File: src/rtl/pid_frame_scheduler.sv
// pid_frame_scheduler: one shared MAC datapath evaluating NCH PID loops per sample tick
module pid_frame_scheduler #(
    parameter int NCH = 4,
    parameter int WIDTH = 16,
    parameter int QBITS = 8,
    parameter logic signed [WIDTH-1:0] KP = 'h100,
    parameter logic signed [WIDTH-1:0] KI = 'h0,
    parameter logic signed [WIDTH-1:0] KD = 'h0,
    parameter int TICK_DIV = 1000
) (
    input  logic                                   i_clk,
    input  logic                                   i_rst,
    input  logic                                   i_enable,
    input  logic                                   i_clear_int,
    input  logic [NCH*WIDTH-1:0]                   i_setpoint,
    input  logic [NCH*WIDTH-1:0]                   i_curpoint,
    output logic [NCH*WIDTH-1:0]                   o_out,
    output logic                                   o_valid,
    output logic                                   o_busy,
    output logic [(NCH > 1 ? $clog2(NCH) : 1)-1:0] o_ch,
    output logic                                   o_overrun
);
    localparam int CW = NCH > 1 ? $clog2(NCH) : 1;
    localparam int TW = $clog2(TICK_DIV);
    localparam int AW = 2 * WIDTH + 2;
    localparam logic [CW-1:0] LAST = CW'(NCH - 1);
    localparam logic [TW-1:0] TLAST = TW'(TICK_DIV - 1);
    localparam logic signed [AW-1:0] MAXV = {{(AW - WIDTH + 1){1'b0}}, {(WIDTH - 1){1'b1}}};
    localparam logic signed [AW-1:0] MINV = ~MAXV;

    localparam logic [2:0] IDLE  = 3'd0;
    localparam logic [2:0] FETCH = 3'd1;
    localparam logic [2:0] MUL_P = 3'd2;
    localparam logic [2:0] MUL_I = 3'd3;
    localparam logic [2:0] MUL_D = 3'd4;
    localparam logic [2:0] WRITE = 3'd5;

    function automatic logic signed [WIDTH-1:0] sat(input logic signed [AW-1:0] x);
        return x > MAXV ? MAXV[WIDTH-1:0] : x < MINV ? MINV[WIDTH-1:0] : x[WIDTH-1:0];
    endfunction

    logic [2:0]              state;
    logic [CW-1:0]           ch;
    logic [TW-1:0]           cnt;
    logic signed [AW-1:0]    acc;
    logic signed [WIDTH-1:0] err_r, integ_n_r;
    logic signed [WIDTH-1:0] integ [NCH];
    logic signed [WIDTH-1:0] prev_err [NCH];
    logic signed [WIDTH-1:0] sp_c, pv_c, err_c, integ_n_c, derr_c, op_a, op_b;
    logic signed [2*WIDTH-1:0] prod;
    logic tick;

    assign tick   = i_enable && cnt == TLAST;
    assign o_busy = state != IDLE;
    assign o_ch   = ch;

    // Operand selection for the single shared multiplier, plus per-channel error terms
    always_comb begin
        sp_c      = i_setpoint[ch*WIDTH +: WIDTH];
        pv_c      = i_curpoint[ch*WIDTH +: WIDTH];
        err_c     = sat(AW'(sp_c) - AW'(pv_c));
        integ_n_c = sat(AW'(integ[ch]) + AW'(err_c));
        derr_c    = sat(AW'(err_r) - AW'(prev_err[ch]));
        op_a      = state == MUL_P ? err_r : state == MUL_I ? integ_n_r : derr_c;
        op_b      = state == MUL_P ? KP : state == MUL_I ? KI : KD;
        prod      = op_a * op_b;
    end

    // Sample tick divider, parked at zero while disabled
    always_ff @(posedge i_clk or posedge i_rst) begin
        if (i_rst)
            cnt <= '0;
        else
            cnt <= (!i_enable || cnt == TLAST) ? '0 : cnt + TW'(1);
    end

    // Frame sequencer and MAC: five cycles per channel, outputs written one channel at a time
    always_ff @(posedge i_clk or posedge i_rst) begin
        if (i_rst) begin
            state     <= IDLE;
            ch        <= '0;
            acc       <= '0;
            err_r     <= '0;
            integ_n_r <= '0;
            o_out     <= '0;
            o_valid   <= 1'b0;
            o_overrun <= 1'b0;
            for (int i = 0; i < NCH; i++)
                prev_err[i] <= '0;
        end else begin
            o_valid <= state == WRITE && ch == LAST;
            if (tick && state != IDLE)
                o_overrun <= 1'b1;
            case (state)
                IDLE: if (tick) state <= FETCH;
                FETCH: begin
                    err_r     <= err_c;
                    integ_n_r <= integ_n_c;
                    acc       <= '0;
                    state     <= MUL_P;
                end
                MUL_P, MUL_I, MUL_D: begin
                    acc   <= acc + AW'(prod);
                    state <= state + 3'd1;
                end
                WRITE: begin
                    o_out[ch*WIDTH +: WIDTH] <= sat(acc >>> QBITS);
                    prev_err[ch]             <= err_r;
                    state                    <= ch == LAST ? IDLE : FETCH;
                    ch                       <= ch == LAST ? '0 : ch + CW'(1);
                end
                default: begin
                    state <= IDLE;
                    ch    <= '0;
                end
            endcase
        end
    end

    // Integrators: a clear request wins over the end-of-channel update
    always_ff @(posedge i_clk or posedge i_rst) begin
        if (i_rst) begin
            for (int i = 0; i < NCH; i++)
                integ[i] <= '0;
        end else begin
            for (int i = 0; i < NCH; i++)
                if (i_clear_int)
                    integ[i] <= '0;
                else if (state == WRITE && ch == CW'(i))
                    integ[i] <= integ_n_r;
        end
    end
endmodule

File: config.mk
export PLATFORM = asap7
export DESIGN_NAME = pid_frame_scheduler
export DESIGN_NICKNAME = d
export VERILOG_FILES = /design/src/rtl/pid_frame_scheduler.sv
export SDC_FILE = /design/constraint.sdc
export NUM_CORES = 1
export LEC_CHECK = 0
export BUFFER_PORTS_ARGS = -buffer_cell BUFx2_ASAP7_75t_R
export CAP_MARGIN = 20
export CORE_MARGIN = 1.5
export CORE_UTILIZATION = 45
export CORNER = BC
export DETAILED_ROUTE_END_ITERATION = 10
export PLACE_DENSITY_LB_ADDON = 0.12
export SYNTH_ARGS = -nofsm -noshare
export SYNTH_HDL_FRONTEND = slang
export SYNTH_SLANG_ARGS = --single-unit
File: constraint.sdc
# times in ps, capacitances in fF
create_clock -name i_clk -period 607 [get_ports i_clk]
set_input_delay 121.4 -clock i_clk [delete_from_list [all_inputs] [get_ports i_clk]]
set_output_delay 121.4 -clock i_clk [all_outputs]
set_load 0.5 [all_outputs]
==> results of run 1 <==
-- synthesized netlist by cell type, types with 2 or more instances --
cell,n,area (um2)
AND2x2,73,6.39
AND2x4,2,0.292
AND3x1,39,3.41
AND4x1,14,1.43
AND5x1,4,0.467
AO211x2,12,2.80
AO21x1,101,8.84
AO221x1,3,0.437
AO22x1,6,0.787
AO32x1,2,0.233
AOI211x1,4,0.700
AOI21x1,36,4.20
AOI221x1,2,0.408
AOI22x1,3,0.437
BUFx12f,3,0.787
BUFx2,70,5.10
BUFx3,6,0.525
BUFx4f,2,0.233
DFFASRHQNx1,123,46.6
FAx1,4,0.816
INVx1,149,6.52
INVx2,2,0.117
MAJx2,11,1.44
NAND2x1,91,7.96
NAND3x1,2,0.321
NOR2x1,72,6.30
NOR3x1,4,0.642
OA211x2,48,5.60
OA21x2,49,5.00
OA22x2,2,0.292
OA31x2,3,0.656
OAI21x1,49,5.72
OAI22x1,7,1.02
OR2x2,37,3.24
OR3x1,46,4.02
OR4x1,10,1.02
XNOR2x2,73,11.7
XOR2x2,21,3.37
-- how the worst max path moves through the flow --
stage | startpoint | endpoint | slack (ps) | cells past startpoint
after detailed placement | i_setpoint[5] | err_r[14]$_DFFE_PP0P_ | 104 | 16
after floorplan | i_setpoint[5] | err_r[1]$_DFFE_PP0P_ | 124 | 17
after global routing | o_ch[1]$_DFFE_PP0N_ | err_r[14]$_DFFE_PP0P_ | 77 | 16
after global placement | i_setpoint[5] | err_r[14]$_DFFE_PP0P_ | 106 | 16
final | o_ch[1]$_DFFE_PP0N_ | err_r[14]$_DFFE_PP0P_ | 98 | 16
after CTS | o_ch[1]$_DFFE_PP0N_ | err_r[14]$_DFFE_PP0P_ | 106 | 16
-- flip-flops by register name, indices dropped and copies added, names as in the netlist --
| register | count |
|---|---|
| o_out | 64 |
| acc | 26 |
| err_r | 16 |
| cnt | 10 |
| state | 3 |
| o_ch | 2 |
| o_overrun | 1 |
| o_valid | 1 |
-- worst register-to-register path: stages (launching register included) --
cell and delay (ps):
DFFASRHQNx1 53, BUFx6f 27, AND2x2 102, AO211x2 19
OA211x2 35, NOR2x1 15, NAND2x1 9, AO31x2 17
OA211x2 27, OR3x1 20, OA211x2 27, MAJx2 22
OAI21x1 11, FAx1 29, OA21x2 38, AO22x1 33
AOI21x1 10
-- kinds of logic after synthesis --
| group | count (synthesis) |
|---|---|
| xor+xnor | 95 |
| flops | 123 |
| compound gates | 330 |
| simple gates | 396 |
| buf+inv | 234 |
| fa+ha+maj | 15 |
| other cells | 1 |
-- area by class of cell --
class / instances / share of cell area
inverter: 152 / 0.0387
sequential: 123 / 0.268
clock buffer: 21 / 0.0238
tap: 134 / 0.0224
timing repair buffer: 207 / 0.0880
clock inverter: 10 / 0.00553
tie: 123 / 0.0309
multi-input combinational: 836 / 0.523
-- power groups by stage --
stage               combinational [mW]  sequential (mW)  clock, mW
floorplan                       0.0742            0.180          0
global placement                0.0978            0.180          0
detailed placement              0.0985            0.180          0
CTS                             0.0985            0.176      0.348
global route                     0.103            0.175      0.357
finish                          0.0979            0.175      0.343
-- layer usage --
metal  vias to the layer above  GRT usage
M1                        4358          -
M2                        5776      0.191
M3                         500      0.150
M4                          58     0.0374
M5                           0     0.0164
M6                           0          0
M7                           -          0
==> impl_metrics.yaml, run 1 <==
status:
  status: "finished, final reports clean"
sta:
  skew_ps: 4.41
  final_hold_viol_count: 0
  finalSetupTns_ps: 0
  min_period_ps: 509
  fin_crit_sh: 0.839
  setup_viol: 0
  worst_pin_slew_ps: 225
  finalMaxSlewViolations: 0
  holdWs_ps: 37.8
  rsz0062_at_grt: "false"
  fmax_ghz: 1.96
  relSlewSlack: 0.298
  setup_ws_ps: 98.0
clocking:
  ctsResizeCount: 0
  clockRootBuffer: "BUFx4"
  htree_num_levels: 4
  clockBufferDepth: 2
  clkSinkCount: 123
  cts_tree: "built"
  clock_latency_ps: 64
  hold_buffers: 0
  clkTransAtPathRegs_ps: 12
  cts_buffers: 17
  postCtsSetupBuffers: 0
final_layout:
  post-route-util: 0.526
  regArea_um2: 46.6
  fill_cells: 1880
  drive_above_1_share: 0.392
  area_delta_synth_final_pct: 15.1
  final_cells: 1606
  diodes: 0
  final_common_cell: "BUFx2"
  multi_input_area_um2: 91.0
  final_cell_mix: "BUFx2 (200), INVx1 (148), DFFASRHQNx1 (123), TIEHIx1 (123), AO21x1 (101)"
  final_area_um2: 174
  nets: 1596
place:
  place_congestion: 0.540
  dp_hpwl_um: 2340
  placed_cell_area_um2: 169
  portBuffers: 199
  place_ws_ps: 104
  dp.cells: 1575
synth:
  synth.cell_area_um2: 151
  yosys_warnings: 1
  synth_cell_types: 47
  yosys.area_share.simple: 0.236
  synthCells: 1194
  yosysSeqAreaShare: 0.308
  synth_fa_ha_area_frac: 0.0149
  synth_compound_area_frac: 0.250
  synthFlopType: "DFFASRHQNx1"
  avgSynthCellArea_um2: 0.127
  ys_ff_latch: 123
  synth_comb_area_leader: "compound AO/OA/AOI/OAI gates"
  synthArstFlopShare: 1.00
  synth-xor-area-share: 0.101
global_routing:
  grt_max_degree: 100
  grt_use_total: 0.0803
  grt_pass1_vias: 9775
  grt_overflow: 0
  grt_pass1_wl_um: 4870
worst_setup_path:
  cp_slowest_stage_delay_ps: 53
  cp.required_ps: 653
  reg2reg_from: "o_ch[1]$_DFFE_PP0N_"
  r2r_setup_slack_ps: 98
  r2r_end: "err_r[14]$_DFFE_PP0P_"
  crit_path_start_kind: "flip-flop"
  cp_slowest_cell: "DFFASRHQNx1"
  path_class: "reg2reg"
  end_kind: "flip-flop"
  r2r_cells: 16
  path_common_cell: "OA211x2"
  cp_top_family: "compound AO/OA/AOI/OAI gates"
  arrival_ps: 555
  crit_chain: "BUFx6f, AND2x2, AO211x2, OA211x2, NOR2x1, NAND2x1, AO31x2, OA211x2, OR3x1, OA211x2, MAJx2, OAI21x1, FAx1, OA21x2, AO22x1, AOI21x1"
  critPathMaxFanout: 99
  critical_path_buf_inv_count: 1
pwr:
  pwr-share-comb: 0.159
  p_leak_nw: 105
  p_sw_frac: 0.305
  intPower_uw: 428
  clockPowerShare: 0.557
  seq_power_share: 0.285
  ir_drop_uv: 1750
  p_switching_uw: 188
  power.density_nw_per_um2: 3540
  total_power_uw: 617
worst_hold_path:
  min_to: "o_overrun$_DFFE_PP0P_"
  holdCritPathClass: "reg2reg"
  hold_path_depth: 1
  hold_path.startpoint: "o_overrun$_DFFE_PP0P_"
die:
  pin_count: 201
  die_h_um: 21.3
  die-width_um: 21.3
  core_um2: 331
  rows: 67
  die_area_um2: 455
  initial_core_util: 0.456
route:
  dr.pass1.iters: 3
  drc_errors: 0
  vias_per_cell: 6.66
  drt-m2-wl_um: 1270
  antenna_left: 0
  m4_length_um: 320
  vias: 10692
  wl_per_cell_um: 1.88
  drt_iter0_drc: 201
  drt_wl_total_um: 3020
  routed-wl-m3_um: 1370
  highest_layer: "M5"
job:
  maxCapViolations: 0
Note: power is estimated with default switching activity, not from simulation.
==> inputs of run 2 (changes only) <==
==> constraint.sdc (replaced) <==
# times in ps, capacitances in fF
create_clock -name i_clk -period 460 [get_ports i_clk]
set_input_delay 92 -clock i_clk [delete_from_list [all_inputs] [get_ports i_clk]]
set_output_delay 92 -clock i_clk [all_outputs]
set_load 0.5 [all_outputs]
==> run 2 against run 1 <==
  * Register-to-register slack worse by 82 ps
  * Fmax up 15%
  * Clock skew shrank 0.50 ps
  * Design area rose by 1.6%
  * Global-route usage is 0.13 points higher
  * Setup slack got worse by 82 ps
  * Critical path depth increased by 2
  * First-iteration DRC count shrank 35%
  * Sequential power grew 33%
==> impl_metrics.yaml, run 2 (synthesized netlist as in run 1, its figures left out) <==
sta:
  final_hold_viol_count: 0
  finalMaxSlewViolations: 0
  holdWs_ps: 37.4
  setup_ws_ps: 16.0
  relSlewSlack: 0.291
  rsz0062_at_grt: "false"
  setup_viol: 0
  fmax_ghz: 2.25
  finalSetupTns_ps: 0
  fin_crit_sh: 0.965
  min_period_ps: 444
  skew_ps: 3.91
  worst_pin_slew_ps: 227
pwr:
  total_power_uw: 837
  p_leak_nw: 109
  power.density_nw_per_um2: 4730
  ir_drop_uv: 2930
worst_hold_path:
  holdCritPathClass: "reg2reg"
die:
  die_h_um: 21.3
  die_area_um2: 455
  pin_count: 201
  initial_core_util: 0.456
  rows: 67
  core_um2: 331
  die-width_um: 21.3
clocking:
  cts_tree: "built"
  htree_num_levels: 4
  clockBufferDepth: 2
  clkTransAtPathRegs_ps: 12
  clkSinkCount: 123
  cts_buffers: 17
  clockRootBuffer: "BUFx4"
  clock_latency_ps: 63
route:
  dr.pass1.iters: 4
  drt_wl_total_um: 3060
  vias_per_cell: 6.60
  antenna_left: 0
  vias: 10731
  drt_iter0_drc: 130
  wl_per_cell_um: 1.88
  drc_errors: 0
worst_setup_path:
  crit_chain: "BUFx6f, BUFx6f, AND2x2, AO211x2, OA211x2, NOR2x1, NAND2x1, AO31x2, OA211x2, OR3x1, OA211x2, MAJx2, OAI21x1, FAx1, OA21x2, BUFx6f, OA21x2, AOI21x1"
  cp.required_ps: 507
  crit_path_start_kind: "flip-flop"
  end_kind: "flip-flop"
  cp_slowest_stage_delay_ps: 43
  arrival_ps: 491
  cp_slowest_cell: "DFFASRHQNx1"
  critPathMaxFanout: 31
  path_class: "reg2reg"
global_routing:
  grt_pass1_vias: 9876
  grt_overflow: 0
  grt_use_total: 0.0816
  grt_max_degree: 124
  grt_pass1_wl_um: 4960
final_layout:
  regMostFlops: "o_out"
  post-route-util: 0.534
  area_delta_synth_final_pct: 17.0
  final_cells: 1625
  nets: 1614
  final_area_um2: 177
  diodes: 0
  final_common_cell: "BUFx2"
  reg_top3: "o_out: 64 flops, acc: 26 flops, err_r: 16 flops"
  largest_reg_flops: 64
  final_cell_mix: "BUFx2 (199), INVx1 (147), DFFASRHQNx1 (123), TIEHIx1 (123), AO21x1 (101)"
  drive_above_1_share: 0.400
status:
  status: "finished, final reports clean"
job:
  maxCapViolations: 0
place:
  placed_cell_area_um2: 170
  place_congestion: 0.546
  place_ws_ps: -5.04
  dp.cells: 1589
  dp_hpwl_um: 2360
  portBuffers: 199
==> run 2: worst max-delay path, delay by kind of cell (launching register included) <==
family	cells	cell delay, ps
AOI/OAI and AO/OA	9	185
adders and majority gates	2	52
buffers and inverters	3	62
DFF	1	43
and+or+nand+nor	4	67
==> run 2: repair_timing <==
action,4_1_cts,5_1_grt
endpoints found under the setup margin,0,13
resized for setup,0,8
setup buffers,0,3
hold endpoints to repair,0,0
hold buffers,0,0
==> run 2: cell type report <==
cell class                      instances  area, um2
Fill cell                            1861        154
Multi-Input combinational cell        836       91.0
Sequential cell                       123       46.6
Timing Repair Buffer                  225       17.6
Inverter                              152       6.79
Tie cell                              123       5.38
Clock buffer                           22       4.48
Tap cell                              134       3.91
Clock inverter                         10       1.12
==> run 2: worst paths after layout <==
path                                  startpoint                    end  slack [ps]  cells after the start
min reg2reg                o_overrun$_DFFE_PP0P_  o_overrun$_DFFE_PP0P_          37                      1
min                        o_overrun$_DFFE_PP0P_  o_overrun$_DFFE_PP0P_          37                      1
max                          o_ch[1]$_DFFE_PP0N_   err_r[1]$_DFFE_PP0P_          16                     18
min in group asynchronous                  i_rst  o_out[51]$_DFFE_PP0P_          65                      3
max reg2reg                  o_ch[1]$_DFFE_PP0N_   err_r[1]$_DFFE_PP0P_          16                     18
max in group asynchronous                  i_rst  o_out[62]$_DFFE_PP0P_         348                      3
==> run 2: where the power goes <==
| group | leakage [nW] | internal [mW] | switching (mW) |
|---|---|---|---|
| logic | 91.4 | 0.0693 | 0.0615 |
| clock network | 4.97 | 0.287 | 0.187 |
| registers | 12.6 | 0.231 | 0.000950 |
| total | 109 | 0.587 | 0.249 |
==> run 2: per-layer routing <==
metal / global-route usage / wire length (um)
M7: 0 / 0
M6: 0 / 0
M5: 0.0176 / 60
M4: 0.0365 / 292
M3: 0.150 / 1380
M2: 0.197 / 1330
==> inputs of run 3 (changes only) <==
--- a/config.mk
+++ b/config.mk
@@ -8,7 +8,7 @@
 export BUFFER_PORTS_ARGS = -buffer_cell BUFx2_ASAP7_75t_R
 export CAP_MARGIN = 20
 export CORE_MARGIN = 1.5
-export CORE_UTILIZATION = 45
+export CORE_UTILIZATION = 53
 export CORNER = BC
 export DETAILED_ROUTE_END_ITERATION = 10
 export PLACE_DENSITY_LB_ADDON = 0.12
==> run 3 against run 2 <==
  * Design area down 0.81%
  * Hold slack better by 0.13 ps
  * Sequential share of layout area up 0.21 points
  * Non-clock buffer count down 1
  * Setup slack worse by 11 ps
  * Clock skew up 0.053 ps
  * Power down 5.3%
  * Routed wire length down 5.0%
  * Clock power down 9.5%
  * Largest power group unchanged
==> impl_metrics.yaml, run 3 (synthesized netlist as in run 1, its figures left out) <==
status:
  status: "finished, final reports clean"
clocking:
  clkTransAtPathRegs_ps: 11
  cts_tree: "built"
  htree_num_levels: 4
  hold_buffers: 0
  clkSinkCount: 123
  clockRootBuffer: "BUFx4"
  clockBufferDepth: 2
  clock_latency_ps: 62
  cts_buffers: 17
die:
  initial_core_util: 0.536
  core_um2: 282
  pin_count: 201
  die_h_um: 19.9
  die-width_um: 19.9
  rows: 62
  die_area_um2: 396
final_layout:
  regMostFlops: "o_out"
  final_cells: 1612
  final_common_cell: "BUFx2"
  drive_above_1_share: 0.399
  final_cell_mix: "BUFx2 (204), INVx1 (148), DFFASRHQNx1 (123), TIEHIx1 (123), AO21x1 (101)"
  post-route-util: 0.622
  largest_reg_flops: 64
  final_area_um2: 175
  nets: 1613
  area_delta_synth_final_pct: 16.0
  reg_top3: "o_out: 64 flops, acc: 26 flops, err_r: 16 flops"
  diodes: 0
place:
  portBuffers: 199
  place_congestion: 0.548
  placed_cell_area_um2: 170
  dp.cells: 1581
  dp_hpwl_um: 2290
pwr:
  seq_power_share: 0.293
  ir_drop_uv: 2760
  clockPowerShare: 0.541
  p_switching_uw: 227
  total_power_uw: 792
  p_sw_frac: 0.287
  p_leak_nw: 107
  pwr-share-comb: 0.166
  power.density_nw_per_um2: 4520
  intPower_uw: 565
worst_setup_path:
  cp.required_ps: 506
  end_kind: "flip-flop"
  crit_path_start_kind: "flip-flop"
  arrival_ps: 501
  path_class: "reg2reg"
  critPathMaxFanout: 41
sta:
  worst_pin_slew_ps: 226
  rsz0062_at_grt: "false"
  fmax_ghz: 2.20
  setup_viol: 0
  fin_crit_sh: 0.988
  skew_ps: 3.96
  final_hold_viol_count: 0
  min_period_ps: 455
  finalMaxSlewViolations: 0
  relSlewSlack: 0.294
global_routing:
  grt_pass1_vias: 9928
  grt_pass1_wl_um: 4730
  grt_overflow: 0
  grt_use_total: 0.0900
  grt_max_degree: 91
route:
  vias_per_cell: 6.67
  antenna_left: 0
  vias: 10752
  drc_errors: 0
  drt_wl_total_um: 2910
  dr.pass1.iters: 4
  drt_iter0_drc: 272
  wl_per_cell_um: 1.80
job:
  maxCapViolations: 0
worst_hold_path:
  holdCritPathClass: "reg2reg"
==> run 3: cell count changes in the layout (fill, tap and decap cells not counted), sizes merged <==
cell,before,now
INV,161,157
CKINVDC,1,0
BUF,247,249
==> run 3: final timing paths <==
| check | from | endpoint | slack, ps | cells after the start |
|---|---|---|---|---|
| worst min register to register | o_overrun$_DFFE_PP0P_ | o_overrun$_DFFE_PP0P_ | 38 | 1 |
| worst max register to register | o_ch[0]$_DFFE_PP0N_ | err_r[2]$_DFFE_PP0P_ | 5 | 16 |
| worst max-delay path | o_ch[0]$_DFFE_PP0N_ | err_r[2]$_DFFE_PP0P_ | 5 | 16 |
| worst min-delay path | o_overrun$_DFFE_PP0P_ | o_overrun$_DFFE_PP0P_ | 38 | 1 |
| min in group asynchronous | i_rst | cnt[1]$_DFF_PP0_ | 52 | 2 |
| max in group asynchronous | i_rst | acc[26]$_DFFE_PP0P_ | 298 | 3 |
==> run 3: worst max-delay path, stage by stage (launching register included) <==
cell and delay [ps]:
DFFASRHQNx1 48, BUFx6f 21, OA211x2 49, OA221x2 25
OR4x1 27, AO211x2 20, AO31x2 17, OA211x2 27
OR3x1 19, OA211x2 28, MAJx2 22, OAI21x1 11
FAx1 29, OA21x2 22, BUFx6f 17, OA21x2 18
AOI21x1 9
==> run 3: timing repair <==
action | 4_1_cts | 5_1_grt
setup buffers | 0 | 1
gates resized for setup | 0 | 1
endpoints found under the setup margin | 0 | 15
==> run 3: final cells by class <==
cell class / instances / area, um2
multi-input combinational: 836 / 91.0
tap: 124 / 3.62
clock buffer: 25 / 4.37
inverter: 152 / 6.74
tie: 123 / 5.38
fill: 1607 / 107
sequential: 123 / 46.6
clock inverter: 5 / 0.423
timing repair buffer: 224 / 17.2
==> run 3: layer usage <==
| metal | wire (um) | track usage | up-vias | part of all wire |
|---|---|---|---|---|
| M1 | - | - | 4391 | - |
| M2 | 1180 | 0.215 | 5765 | 0.40 |
| M3 | 1320 | 0.166 | 531 | 0.45 |
| M4 | 342 | 0.0416 | 65 | 0.12 |
| M5 | 68 | 0.0206 | 0 | 0.023 |
| M6 | 0 | 0 | 0 | 0 |
| M7 | 0 | 0 | - | 0 |
==> run 3: power by group through the flow <==
| stage | sequential (mW) | combinational (mW) | clock (mW) |
|---|---|---|---|
| floorplan | 0.237 | 0.0979 | 0 |
| global placement | 0.237 | 0.131 | 0 |
| detailed placement | 0.237 | 0.132 | 0 |
| CTS | 0.232 | 0.132 | 0.432 |
| global route | 0.232 | 0.139 | 0.446 |
| finish | 0.232 | 0.132 | 0.429 |
==> run 3: through the flow <==
step / setup slack, ps / setup TNS [ps] / hold WS (ps)
floorplan: 6.72 / 0 / 35.8
global placement: -0.739 / -0.739 / 36.9
detailed placement: -3.87 / -3.87 / 37.7
CTS: 2.88 / 0 / 38.0
global route: 0.0977 / 0 / 39.3
finish: 5.30 / 0 / 37.5
